`src/rtl/cpu_types_pkg.sv`:
```
// Shared types for the 5-stage pipeline.
// Holds hazard-unit state encoding and register index types.
package cpu_types_pkg;

    localparam int REG_W = 5;

    typedef logic [REG_W-1:0] regbits_t;

    localparam regbits_t REG_ZERO = '0;

    typedef enum logic {
        RUN,
        HALTED
    } hazard_state_t;

endpackage

```
`src/rtl/sat_counter.sv`:
```
// Up-counter that sticks at all-ones instead of wrapping.
// Synchronous clear, asynchronous active-high reset.
module sat_counter #(
    parameter int W = 16
) (
    input  logic         clk,
    input  logic         rst,
    input  logic         inc,
    input  logic         clear,
    output logic [W-1:0] count
);

    // count up on inc, hold once saturated
    always_ff @(posedge clk or posedge rst) begin
        if (rst) begin
            count <= '0;
        end else if (clear) begin
            count <= '0;
        end else if (inc && (count != '1)) begin
            count <= count + W'(1);
        end
    end

endmodule

```
`src/rtl/pipeline_hazard_unit.sv`:
```
// Stall/flush controller for the 5-stage pipeline.
// Handles load-use, memory waits, taken branch/jump and halt.
module pipeline_hazard_unit
    import cpu_types_pkg::*;
#(
    parameter int CNT_W = 16,
    parameter int REG_W = 5
) (
    input  logic             CLK,
    input  logic             RST,
    input  logic [REG_W-1:0] id_rs,
    input  logic [REG_W-1:0] id_rt,
    input  logic             id_uses_rt,
    input  logic             ex_memread,
    input  logic [REG_W-1:0] ex_rd,
    input  logic             ex_jump,
    input  logic             mem_branch_taken,
    input  logic             mem_req,
    input  logic             dhit,
    input  logic             ihit,
    input  logic             wb_halt,
    output logic             pc_en,
    output logic             ifid_en,
    output logic             idex_en,
    output logic             exmem_en,
    output logic             memwb_en,
    output logic             ifid_flush,
    output logic             idex_flush,
    output logic             exmem_flush,
    output logic             memwb_flush,
    output logic             halted,
    output logic [CNT_W-1:0] stall_count,
    output logic [CNT_W-1:0] flush_count
);

    hazard_state_t state_q;
    hazard_state_t state_d;
    logic          dmem_wait;
    logic          redirect;
    logic          load_use;
    logic          stall_inc;
    logic          flush_inc;

    assign dmem_wait = mem_req && !dhit;
    assign redirect  = mem_branch_taken || ex_jump;
    assign load_use  = ex_memread
                    && (ex_rd != REG_W'(REG_ZERO))
                    && ((ex_rd == id_rs)
                     || (id_uses_rt && (ex_rd == id_rt)));

    // state register: only reset leaves HALTED
    always_ff @(posedge CLK or posedge RST) begin
        if (RST) begin
            state_q <= RUN;
        end else begin
            state_q <= state_d;
        end
    end

    // next state and latch controls, first matching hazard wins
    always_comb begin
        state_d     = state_q;
        pc_en       = 1'b0;
        ifid_en     = 1'b0;
        idex_en     = 1'b0;
        exmem_en    = 1'b0;
        memwb_en    = 1'b0;
        ifid_flush  = 1'b0;
        idex_flush  = 1'b0;
        exmem_flush = 1'b0;
        memwb_flush = 1'b0;
        halted      = 1'b0;
        stall_inc   = 1'b0;
        flush_inc   = 1'b0;
        if (!RST) begin
            case (state_q)
                HALTED: begin
                    halted = 1'b1;
                end
                default: begin
                    if (wb_halt) begin
                        // entry cycle already looks halted
                        state_d = HALTED;
                        halted  = 1'b1;
                    end else if (dmem_wait) begin
                        // freeze front, drain a bubble into WB;
                        // any pending redirect stays in its latch
                        memwb_en    = 1'b1;
                        memwb_flush = 1'b1;
                    end else if (redirect) begin
                        pc_en       = 1'b1;
                        ifid_en     = 1'b1;
                        idex_en     = 1'b1;
                        exmem_en    = 1'b1;
                        memwb_en    = 1'b1;
                        ifid_flush  = 1'b1;
                        idex_flush  = 1'b1;
                        exmem_flush = mem_branch_taken;
                        flush_inc   = 1'b1;
                    end else if (load_use) begin
                        idex_en    = 1'b1;
                        idex_flush = 1'b1;
                        exmem_en   = 1'b1;
                        memwb_en   = 1'b1;
                    end else if (!ihit) begin
                        ifid_en    = 1'b1;
                        ifid_flush = 1'b1;
                        idex_en    = 1'b1;
                        exmem_en   = 1'b1;
                        memwb_en   = 1'b1;
                    end else begin
                        pc_en    = 1'b1;
                        ifid_en  = 1'b1;
                        idex_en  = 1'b1;
                        exmem_en = 1'b1;
                        memwb_en = 1'b1;
                    end
                    stall_inc = !halted && !pc_en;
                end
            endcase
        end
    end

    sat_counter #(
        .W(CNT_W)
    ) u_stall_cnt (
        .clk   (CLK),
        .rst   (RST),
        .inc   (stall_inc),
        .clear (1'b0),
        .count (stall_count)
    );

    sat_counter #(
        .W(CNT_W)
    ) u_flush_cnt (
        .clk   (CLK),
        .rst   (RST),
        .inc   (flush_inc),
        .clear (1'b0),
        .count (flush_count)
    );

endmodule
```
`config.mk`:
```
export PLATFORM = ihp-sg13g2
export DESIGN_NAME = pipeline_hazard_unit
export DESIGN_NICKNAME = d
export VERILOG_FILES = /design/src/rtl/cpu_types_pkg.sv /design/src/rtl/sat_counter.sv /design/src/rtl/pipeline_hazard_unit.sv
export SDC_FILE = /design/constraint.sdc
export NUM_CORES = 1
export LEC_CHECK = 0
export BUFFER_PORTS_ARGS = -buffer_cell sg13g2_buf_2
export CAP_MARGIN = 20
export CORE_MARGIN = 20
export CORE_UTILIZATION = 55
export DETAILED_ROUTE_END_ITERATION = 10
export PLACE_DENSITY = 0.93
export SLEW_MARGIN = 20
export SYNTH_ARGS = -nofsm -noshare
export SYNTH_HDL_FRONTEND = slang
export SYNTH_SLANG_ARGS = --single-unit
```
`constraint.sdc`:
```
create_clock -name CLK -period 3.55 [get_ports CLK]
set_input_delay 0.71 -clock CLK [delete_from_list [all_inputs] [get_ports CLK]]
set_output_delay 0.71 -clock CLK [all_outputs]
set_load 0.01 [all_outputs]
```
* Yosys cells after proc, flatten, opt, wreduce, memory -nomap -nowiden
Cells that the tools add are included.
** Cells by class
- $add $sub $neg :: 2
- Multiply operators :: 0
- Divide/modulo/power cells :: 0
- $lt $le $gt $ge :: 0
- Equality and inequality tests :: 4
- Shift operators :: 0
- Multiplexer cells :: 57
- Bitwise operators :: 0
- Reduce and logical (&&, ||, !) cells :: 13
** Operators by type and width (count)
- $mux W1 :: 57
- $add A16 B1 Y16 const B :: 2
- $ne A16 B16 Y1 const B :: 2
- $eq A5 B5 Y1 :: 2
- $logic_and A1 B1 Y1 :: 7
- $reduce_bool A5 Y1 :: 1
- $logic_not A1 Y1 :: 3
- $logic_or A1 B1 Y1 :: 2
** Storage, ports and cells
- Flip-flop bits (word level) :: 33
- Bits in latches :: 0
- Memory bits (writable) :: 0
- Memory bits (read-only) :: 0
- Bits of input ports :: 25
- Output and inout bits :: 42
- Word-level logic and storage cells :: 79
- Memories kept :: 0

* Depth between registers and ports, before layout
Gate-level depths: netlist of the first run.
- Depth in word-level cells :: 15
- Mapped depth :: 8
- Gate-level depth less buffers :: 6

* Hierarchy
Synthesis of the first run repeated with hierarchy kept, for this count alone.
** Unflattened totals
- Cell total of the unflattened synthesis :: 236
- Area total of the unflattened synthesis :: 3623.3 µm²
** Modules (own cells, without submodules)
- sat_counter :: instances 2, cells each 97, area each 1562.2 µm², seq. area each 783.8 µm²
- pipeline_hazard_unit :: instances 1, cells each 42, area each 498.9 µm², seq. area each 49.0 µm²

* Least setup slack after synthesis of the first run
Ideal clock, no wire load.
- Path type :: input -> output
- Start :: input ex_rd[2]
- End :: output ifid_flush
- Arrival time :: 1315 ps
- Data required time :: 2840 ps
- Slack :: 1525 ps
- Stages :: 6
- Buffers on the path :: 0
- Cells stage by stage :: xor2_1 > nor4_1 > a22oi_1 > nor2_1 > o21ai_1 > and2_1
** On the way
- Cells in the longest elaborated chain, start to end :: 10
- Elaborated cells on any way between the ends :: 13
- Those cells by class :: 2 x eq/ne; 6 x mux; 5 x reduce/logical
** RTL lines
- start: declaration :: line pipeline_hazard_unit.sv:15 : input logic [REG_W-1:0] ex_rd,
- $eq A5 B5 Y1 :: line pipeline_hazard_unit.sv:49 : || (id_uses_rt && (ex_rd == id_rt)));
- $logic_and A1 B1 Y1 :: line pipeline_hazard_unit.sv:49
- $logic_or A1 B1 Y1 :: line pipeline_hazard_unit.sv:49
- $logic_and A1 B1 Y1 (*) :: line pipeline_hazard_unit.sv:48 : && ((ex_rd == id_rs)
- $mux W1 (*) :: line pipeline_hazard_unit.sv:100 : end else if (load_use) begin
- $mux W1 (*) :: line pipeline_hazard_unit.sv:90 : end else if (redirect) begin
- $mux W1 (*) :: line pipeline_hazard_unit.sv:85 : end else if (dmem_wait) begin
- $mux W1 (*) :: line pipeline_hazard_unit.sv:81 : if (wb_halt) begin
- $mux W1 (*) :: line pipeline_hazard_unit.sv:76 : case (state_q)
- $mux W1 (*) :: line pipeline_hazard_unit.sv:75 : if (!RST) begin
- end: declaration :: line pipeline_hazard_unit.sv:27 : output logic ifid_flush,
Mark *: on every way between the ends. The rest lies on a longest branch, timed or not.

* Final worst setup path of the first run
Same ends and word-level chain as after synthesis.

==> flow_summary_export.csv, run 1 <==
group,metric,value,unit
finish,final_nets,273,
clock_tree,cts_tree,"built",
yosys,yosysMostFrequentCell,"dfrbpq_1",
timing,worst_pin_slew,0.401,ns
clock_tree,cts_hold_buf,0,
timing,fin_crit_sh,0.639,
timing,drv_fanout,0,
min_path,hold_path_class,"register to register",
power_and_ir_drop,power_switching,118,µW
yosys,yosysUniqueCellTypes,28,
setup_path,crit_required,2.84,ns
detailed_routing,wl_metal2,3480,µm
clock_tree,cts_made_buffers,9,
timing,period_minus_slack,2.27,ns
clock_tree,postCtsSetupBuffers,0,
timing,whs,0.295,ns
power_and_ir_drop,p_clk_frac,0.247,
yosys,yosys_warnings,1,
yosys,synth_common_cells,"dfrbpq_1 (33), xnor2_1 (25), nand4_1 (16)",
yosys,ys_ff_latch,33,
place,io_buffers,66,
power_and_ir_drop,power_density,193,mW/mm²
setup_path,worstPathMaxFanout,3,
finish,design_area,0.00388,mm²
detailed_routing,final_antenna_net_count,0,
clock_tree,ctsResizeCount,0,
timing,max_freq,441,MHz
clock_tree,cts_root_buf,"buf_4",
power_and_ir_drop,combPwrFrac,0.063,
finish,syn2layout_area_growth,24.8,%
setup_path,path_class,"primary input to primary output",
yosys,avgSynthCellArea,18.6,µm²
global_routing,grt_overflow_total,0,
detailed_routing,via_count,1434,
timing,fin_ws,1.28,ns
clock_tree,clk_latency,0.21,ns
flow_run,maxCapViolCount,0,
finish,diodes,0,
timing,finalSetupViolCount,0,
setup_path,cp-start-kind,"primary input",
power_and_ir_drop,p_int,632,µW
yosys,syn-num-nets,192,
die,core,0.00538,mm²
power_and_ir_drop,finalPower,750,µW
detailed_routing,firstDrtPassIters,4,
detailed_routing,drt_iter0_drc,80,
timing,rsz0062_at_grt,"no",
yosys,syn_area,0.00311,mm²
place,hpwl,5070,µm
detailed_routing,routed_wl,6200,µm
timing,hold_viol_final,0,
die,dieWidth,115,µm
setup_path,arrival,1.56,ns
power_and_ir_drop,p_sw_frac,0.157,
global_routing,grt_pass1_wl,9960,µm
detailed_routing,wl_per_cell,24.5,µm
run_status,status,"complete, no violations",
clock_tree,clockBufferDepth,2,
global_routing,grt_max_degree,9,
global_routing,antenna_found_initial,0,
timing,tns,0,ns
clock_tree,clkTransAtPathRegs,0.04,ns
timing,slew-limit-headroom,0.840,
global_routing,track_usage,0.0653,
clock_tree,htree_levels,3,
place,pre_cts_slack,1.28,ns
die,initial_utilization,0.579,
yosys,netlist_instances,167,
place,globalplace.congestion,0.611,
detailed_routing,dr_wl_metal4,98,µm
die,dieArea,0.0133,mm²
setup_path,end_kind,"primary output",
power_and_ir_drop,sequentialPowerShare,0.690,
detailed_routing,vias_per_cell,5.67,
clock_tree,cts.sinks,33,
timing,fin_skew,0.00531,ns
yosys,synth_top_area_frac,0.519,
finish,drive_above_1_share,0.304,
die,die_y,115,µm
power_and_ir_drop,leakagePower,0.118,µW
yosys,yosys.area.top_type,"dfrbpq_1",
die,tapcell.inserted,0,
power_and_ir_drop,ir_drop,0.000983,V
global_routing,grt_pass1_vias,1549,
die,row_count,19,
finish,fill_cells,247,
yosys,synth_ff_type,"dfrbpq_1",
yosys,seq_area_frac_synth,0.519,
yosys,ys_top_cells_by_area,"dfrbpq_1 (52%), xnor2_1 (12%), nand4_1 (5.6%), xor2_1 (5.1%), and2_1 (2.9%)",
detailed_routing,drc_errors,0,
timing,maxSlewViolCount,0,
die,io_pins,67,
detailed_routing,dr_wl_metal3,2620,µm
place,postPlaceCellArea,0.00372,mm²
-- flip-flops by register name, summed over array words and instances, names as in the netlist --
signal and count:
u_stall_cnt.count 16, u_flush_cnt.count 16, state_q 1
-- routing by layer --
metal,part of all wire,global-route usage,vias to the layer above
Metal1,-,-,774
Metal2,0.56,0.172,631
Metal3,0.42,0.0990,29
Metal4,0.016,0,0
Metal5,0,0,-
-- critical path: stages --
cell and delay, ns:
buf_2 0.07, xor2_1 0.11, nor4_1 0.17, a22oi_1 0.13
nor2_1 0.11, o21ai_1 0.07, and2_1 0.09, buf_2 0.08
-- final timing paths --
check | start | to | slack [ns] | depth (start not counted)
setup / recovery | ex_rd[2] | ifid_flush | 1.28 | 8
hold / removal | u_stall_cnt.count[10] | u_stall_cnt.count[10] | 0.30 | 1
setup reg to reg | u_stall_cnt.count[3] | u_stall_cnt.count[5] | 1.79 | 7
hold reg to reg | u_stall_cnt.count[10] | u_stall_cnt.count[10] | 0.30 | 1
max in group asynchronous | RST | u_flush_cnt.count[3] | 2.29 | 4
min in group asynchronous | RST | u_flush_cnt.count[8] | 0.73 | 2
-- metrics by stage --
stage | instances | utilization
floorplan | 167 | -
global placement | 237 | 0.691
detailed placement | 237 | 0.691
CTS | 253 | 0.722
global route | 253 | 0.722
finish | 253 | 0.722
-- kinds of logic after synthesis --
family	after synthesis	share of synthesized area
buffers and inverters	7	0.0227
XOR/XNOR	36	0.168
flip-flops	33	0.519
AO/OA/AOI/OAI	13	0.0408
AND/OR/NAND/NOR	76	0.238
multiplexers	2	0.0117
-- power by group through the flow --
stage	Clock (µW)	Sequential [µW]	Combinational, µW
2_1_floorplan	0	528	16.2
3_3_place_gp	0	524	45.9
3_5_place_dp	0	524	47.1
4_1_cts	191	518	47.5
5_1_grt	206	518	51.2
6_report	186	518	47.0
-- final cells by class --
type / instances / area (µm²) / share of cell area
clock buffers: 9 / 131 / 0.0336
clock inverters: 7 / 38.1 / 0.00981
inverters: 3 / 16.3 / 0.00420
multi-input cells: 127 / 1430 / 0.367
flip-flops and latches: 33 / 1620 / 0.416
repair buffers: 74 / 657 / 0.169
-- cell usage in the layout, fill, tap and decap left out, types with 4 or more instances in the layout --
cell type  netlist  layout
and4_1           4       4
nand2_1         12      12
xor2_1          11      11
nand4_1         16      16
and2_1          10      10
dfrbpq_1        33      33
buf_1            1       8
buf_4            1       9
xnor2_1         25      25
o21ai_1          4       4
nor2_1           8       8
inv_1            3      10
nand3_1          9       9
a21oi_1          6       6
buf_2            1      66
(Power assumes the default switching activity.)
==> run 2: changes to the inputs <==
--- a/config.mk
+++ b/config.mk
@@ -8,9 +8,9 @@
 export BUFFER_PORTS_ARGS = -buffer_cell sg13g2_buf_2
 export CAP_MARGIN = 20
 export CORE_MARGIN = 20
-export CORE_UTILIZATION = 55
+export CORE_UTILIZATION = 51
 export DETAILED_ROUTE_END_ITERATION = 10
-export PLACE_DENSITY = 0.93
+export PLACE_DENSITY = 0.88
 export SLEW_MARGIN = 20
 export SYNTH_ARGS = -nofsm -noshare
 export SYNTH_HDL_FRONTEND = slang
==> constraint.sdc (replaced) <==
create_clock -name CLK -period 2.3 [get_ports CLK]
set_input_delay 0.46 -clock CLK [delete_from_list [all_inputs] [get_ports CLK]]
set_output_delay 0.46 -clock CLK [all_outputs]
set_load 0.01 [all_outputs]
==> flow_summary_export.csv, run 2 (synthesized netlist as in run 1, its figures left out) <==
group,metric,value,unit
clock_tree,ctsResizeCount,0,
timing,drv_fanout,0,
timing,tns,0,ns
place,pre_cts_slack,0.425,ns
power_and_ir_drop,p_clk_frac,0.244,
power_and_ir_drop,leakagePower,0.129,µW
timing,max_freq,562,MHz
setup_path,rrSetupSlack,0.56,ns
setup_path,crit_required,1.84,ns
power_and_ir_drop,power_switching,179,µW
power_and_ir_drop,p_int,976,µW
finish,final_common_cell,"buf_2",
setup_path,slowest_delay,0.17,ns
setup_path,arrival,1.32,ns
finish,final_nets,274,
timing,hold_viol_final,0,
setup_path,worstSetupEndpoint,"ifid_flush",
global_routing,grt_pass1_wl,9530,µm
finish,fin_util,0.697,
clock_tree,cts_root_buf,"buf_4",
setup_path,worstPathMaxFanout,3,
die,io_pins,67,
clock_tree,postCtsSetupBuffers,0,
clock_tree,cts_tree,"built",
power_and_ir_drop,p_sw_frac,0.155,
finish,layout_common_cells,"buf_2 (66), dfrbpq_1 (33), xnor2_1 (25), nand4_1 (16), nand2_1 (12)",
power_and_ir_drop,combPwrFrac,0.063,
timing,slew-limit-headroom,0.864,
clock_tree,clkTransAtPathRegs,0.04,ns
setup_path,cp-start-kind,"primary input",
setup_path,reg2reg_depth,7,
detailed_routing,firstDrtPassIters,4,
min_path,hold_path_class,"register to register",
detailed_routing,vias_per_cell,5.61,
die,die_y,118,µm
place,hpwl,5120,µm
finish,diodes,0,
clock_tree,cts.sinks,33,
timing,fin_crit_sh,0.774,
global_routing,track_usage,0.0636,
setup_path,r2r-start,"u_stall_cnt.count[3]",
power_and_ir_drop,sequentialPowerShare,0.693,
die,dieArea,0.0140,mm²
die,tapcell.inserted,0,
timing,rsz0062_at_grt,"no",
setup_path,cp_slowest_cell,"nor4_1",
power_and_ir_drop,power_density,297,mW/mm²
setup_path,path_class,"primary input to primary output",
setup_path,path_cells,"buf_2 > xor2_1 > nor4_1 > a22oi_1 > nor2_1 > o21ai_1 > and2_1 > buf_2",
global_routing,antenna_found_initial,0,
detailed_routing,via_count,1425,
setup_path,worstReg2RegEnd,"u_stall_cnt.count[5]",
finish,reg_top3,"u_flush_cnt.count x16, u_stall_cnt.count x16, state_q x1",
clock_tree,cts_hold_buf,0,
finish,syn2layout_area_growth,25.0,%
die,dieWidth,118,µm
clock_tree,htree_levels,3,
die,core,0.00558,mm²
flow_run,maxCapViolCount,0,
detailed_routing,routed_wl,6190,µm
global_routing,grt_overflow_total,0,
detailed_routing,wl_per_cell,24.4,µm
timing,fin_skew,0.00280,ns
timing,worst_pin_slew,0.341,ns
setup_path,crit_path_start,"ex_rd[2]",
place,io_buffers,66,
timing,period_minus_slack,1.78,ns
clock_tree,cts_made_buffers,9,
clock_tree,clockBufferDepth,2,
die,row_count,19,
detailed_routing,final_antenna_net_count,0,
power_and_ir_drop,ir_drop,0.00152,V
die,initial_utilization,0.558,
finish,drive_above_1_share,0.303,
timing,finalSetupViolCount,0,
global_routing,grt_pass1_vias,1426,
timing,fin_ws,0.521,ns
timing,maxSlewViolCount,0,
clock_tree,clk_latency,0.21,ns
global_routing,grt_max_degree,9,
finish,fill_cells,268,
setup_path,end_kind,"primary output",
run_status,status,"complete, no violations",
setup_path,critPathMostFrequentCell,"buf_2",
detailed_routing,drt_iter0_drc,62,
detailed_routing,drc_errors,0,
place,globalplace.congestion,0.599,
## run 2: cell count changes in the layout (fill, tap and decap cells not counted), sizes merged
cell  change
buf       +1
## run 2: per-layer routing
layer | track usage | vias to the layer above | wire length (µm)
Metal1 | - | 780 | -
Metal2 | 0.170 | 606 | 3490
Metal3 | 0.0944 | 39 | 2600
Metal4 | 0 | 0 | 105
Metal5 | 0 | - | 0
## run 2: power groups by stage
stage          clock, µW  combinational (µW)  sequential, µW
3_3_place_gp           0                70.2             809
2_1_floorplan          0                25.0             814
5_1_grt              313                78.5             802
6_report             282                72.3             801
3_5_place_dp           0                73.0             809
4_1_cts              290                73.1             801
## run 2: worst min path at each step
stage | endpoint | from | depth (start not counted)
after floorplan | state_q | state_q | 1
after global placement | u_flush_cnt.count[3] | u_flush_cnt.count[3] | 1
after detailed placement | u_stall_cnt.count[9] | u_stall_cnt.count[9] | 1
after CTS | u_stall_cnt.count[9] | u_stall_cnt.count[9] | 1
after global routing | u_stall_cnt.count[9] | u_stall_cnt.count[9] | 1
final | u_stall_cnt.count[9] | u_stall_cnt.count[9] | 1
## run 2: final cells by class
| type | instances | area (µm²) | share of cell area |
|---|---|---|---|
| clock buffers | 9 | 131 | 0.0336 |
| clock inverters | 7 | 38.1 | 0.00979 |
| inverters | 3 | 16.3 | 0.00420 |
| multi-input cells | 127 | 1430 | 0.366 |
| flip-flops and latches | 33 | 1620 | 0.415 |
| repair buffers | 75 | 664 | 0.171 |
## run 2: stage by stage
stage                     power, µW  std cells  hold slack [ns]  area, µm²
after CTS                      1160        254            0.294       3890
final                          1160        254            0.290       3890
after global placement          879        238            0.280       3720
after floorplan                 839        167            0.287       3110
after global routing           1190        254            0.305       3890
after detailed placement        882        238            0.282       3720
## run 2: critical path: cells and delay by family
| kind | cells | cell delay (ns) |
|---|---|---|
| and+or+nand+nor | 3 | 0.38 |
| xor gates and xnor gates | 1 | 0.10 |
| AOI/OAI and AO/OA | 2 | 0.22 |
| buffers and inverters | 2 | 0.16 |
==> run 3: changes to the inputs <==
--- a/config.mk
+++ b/config.mk
@@ -5,10 +5,11 @@
 export SDC_FILE = /design/constraint.sdc
 export NUM_CORES = 1
 export LEC_CHECK = 0
+export ABC_AREA = 1
 export BUFFER_PORTS_ARGS = -buffer_cell sg13g2_buf_2
 export CAP_MARGIN = 20
 export CORE_MARGIN = 20
-export CORE_UTILIZATION = 51
+export CORE_UTILIZATION = 53
 export DETAILED_ROUTE_END_ITERATION = 10
 export PLACE_DENSITY = 0.88
 export SLEW_MARGIN = 20
==> constraint.sdc (replaced) <==
create_clock -name CLK -period 1.7 [get_ports CLK]
set_input_delay 0.34 -clock CLK [delete_from_list [all_inputs] [get_ports CLK]]
set_output_delay 0.34 -clock CLK [all_outputs]
set_load 0.01 [all_outputs]
==> flow_summary_export.csv, run 3 <==
group,metric,value,unit
setup_path,end_kind,"register",
clock_tree,clockBufferDepth,2,
yosys,netlist_instances,246,
yosys,ys_top_cells_by_area,"dfrbpq_1 (45%), nand3_1 (9.3%), nand2_1 (8.5%), xnor2_1 (5.6%), o21ai_1 (5.3%)",
finish,layout_common_cells,"buf_2 (71), nand2_1 (41), nand3_1 (37), dfrbpq_1 (33), buf_1 (31)",
clock_tree,htree_levels,3,
setup_path,critPathMostFrequentCell,"nor3_2",
timing,maxSlewViolCount,0,
yosys,synth_ff_type,"dfrbpq_1",
detailed_routing,final_antenna_net_count,0,
timing,rsz0062_at_grt,"no",
timing,drv_fanout,0,
timing,finalSetupViolCount,0,
finish,final_common_cell,"buf_2",
place,globalplace.congestion,0.519,
detailed_routing,dr_wl_metal3,2780,µm
timing,max_freq,637,MHz
clock_tree,cts.sinks,33,
timing,worst_pin_slew,0.226,ns
yosys,synth_top_area_frac,0.448,
global_routing,grt_overflow_total,0,
detailed_routing,via_count,1892,
timing,fin_crit_sh,0.924,
global_routing,grt_max_degree,9,
detailed_routing,drt_iter0_drc,105,
global_routing,grt_pass1_wl,11700,µm
yosys,yosysUniqueCellTypes,25,
yosys,yosysMostFrequentCell,"nand2_1",
die,dieArea,0.0150,mm²
global_routing,track_usage,0.0698,
global_routing,grt_pass1_vias,1890,
clock_tree,cts_hold_buf,0,
timing,fin_skew,0.00701,ns
yosys,yosys_warnings,1,
finish,diodes,0,
power_and_ir_drop,power_density,329,mW/mm²
setup_path,cp_slowest_cell,"dfrbpq_1",
detailed_routing,vias_per_cell,5.31,
detailed_routing,dr_wl_metal4,329,µm
clock_tree,cts_made_buffers,9,
clock_tree,clkTransAtPathRegs,0.04,ns
clock_tree,clk_latency,0.22,ns
detailed_routing,routed_wl,7470,µm
detailed_routing,firstDrtPassIters,4,
setup_path,crit_family,"simple AND/OR/NAND/NOR gates",
detailed_routing,wl_metal2,4370,µm
die,core,0.00652,mm²
detailed_routing,drc_errors,0,
die,initial_utilization,0.554,
setup_path,crit_required,1.80,ns
die,tapcell.inserted,0,
yosys,seq_area_frac_synth,0.448,
finish,fill_cells,331,
finish,final_nets,376,
finish,drive_above_1_share,0.264,
die,io_pins,67,
die,die_y,122,µm
clock_tree,cts_tree,"built",
power_and_ir_drop,ir_drop,0.00528,V
setup_path,arrival,1.67,ns
die,row_count,21,
power_and_ir_drop,leakagePower,0.148,µW
run_status,status,"complete, no violations",
finish,reg_top3,"u_flush_cnt.count x16, u_stall_cnt.count x16, state_q x1",
yosys,syn_area,0.00361,mm²
yosys,avgSynthCellArea,14.7,µm²
place,io_buffers,66,
global_routing,antenna_found_initial,0,
clock_tree,cts_root_buf,"buf_4",
yosys,syn-num-nets,271,
timing,period_minus_slack,1.57,ns
timing,slew-limit-headroom,0.910,
finish,syn2layout_area_growth,25.9,%
setup_path,critPathBufInv,2,
detailed_routing,top_layer,"Metal4",
min_path,hold_path_class,"primary input to register",
flow_run,maxCapViolCount,0,
setup_path,path_class,"register to register",
setup_path,worstPathMaxFanout,8,
detailed_routing,wl_per_cell,21.0,µm
finish,fin_util,0.697,
yosys,synth_common_cells,"nand2_1 (42), nand3_1 (37), dfrbpq_1 (33)",
setup_path,cp-start-kind,"register",
place,hpwl,6110,µm
setup_path,slowest_delay,0.24,ns
timing,hold_viol_final,0,
yosys,ys_ff_latch,33,
yosys,yosys.area.top_type,"dfrbpq_1",
timing,tns,0,ns
die,dieWidth,122,µm
setup_path,path_cells,"nand2_2 > nor3_2 > nand4_1 > nor3_2 > nand4_1 > buf_1 > nor3_2 > nand3_1 > buf_2 > nand3_1 > nand2_1",
==> run 3: cell count changes after synthesis, sizes merged, moves of 9 or more <==
cell	change
nand2	+34
nand3	+28
inv	+20
and2	-9
o21ai	+17
xnor2	-11
nand4	-11
nor2b	+10
==> run 3: worst reg2reg max path: stages (launching register included) <==
cell,delay (ns)
dfrbpq_1,0.24
nand2_2,0.09
nor3_2,0.09
nand4_1,0.15
nor3_2,0.12
nand4_1,0.13
buf_1,0.12
nor3_2,0.11
nand3_1,0.13
buf_2,0.15
nand3_1,0.05
nand2_1,0.07
==> run 3: timing repair <==
action | in CTS | in global routing
setup endpoints to repair | 1 | 26
resized for setup | 1 | 5
setup buffers | 0 | 5
==> run 3: power by group <==
part           switching [µW]  internal (µW)  total (µW)
sequential                  0           1040        1040
clock                     189            206         395
combinational            31.2           27.6        58.8
==> run 3: final timing paths <==
path / from / endpoint / slack (ns) / cells past startpoint
min reg2reg: u_stall_cnt.count[15] / u_stall_cnt.count[15] / 0.31 / 1
max reg2reg: u_flush_cnt.count[1] / u_flush_cnt.count[1] / 0.13 / 11
min in group asynchronous: RST / u_flush_cnt.count[0] / 0.50 / 2
min: RST / state_q / 0.29 / 2
max: u_flush_cnt.count[1] / u_flush_cnt.count[1] / 0.13 / 11
max in group asynchronous: RST / u_flush_cnt.count[5] / 0.83 / 4
==> run 3: area by class of cell <==
cell class | instances | area, µm² | share of cell area
flip-flops and latches | 33 | 1620 | 0.356
inverters | 23 | 131 | 0.0288
clock inverters | 7 | 38.1 | 0.00839
multi-input cells | 182 | 1760 | 0.387
repair buffers | 102 | 869 | 0.191
clock buffers | 9 | 131 | 0.0288
==> run 3: per-layer routing <==
| metal | GRT usage | vias up |
|---|---|---|
| Metal5 | 0 | - |
| Metal1 | - | 1044 |
| Metal3 | 0.0987 | 50 |
| Metal2 | 0.192 | 798 |
| Metal4 | 0.00155 | 0 |
==> run 3: through the flow <==
stage                     instances  total power, µW  setup slack, ns  area (µm²)  hold slack (ns)
after detailed placement        335             1110           0.0109        4320            0.300
after floorplan                 246             1080           0.0224        3610            0.272
after global routing            356             1550          0.00405        4540            0.268
final                           356             1490            0.129        4540            0.292
after global placement          335             1110           0.0806        4320            0.288
after CTS                       351             1500           0.0143        4490            0.281
==> run 3: logic make-up after synthesis <==
kind of cell | share of synthesized area
XOR/XNOR | 0.105
buffers and inverters | 0.0669
AO/OA/AOI/OAI | 0.0790
flip-flops | 0.448
AND/OR/NAND/NOR | 0.301
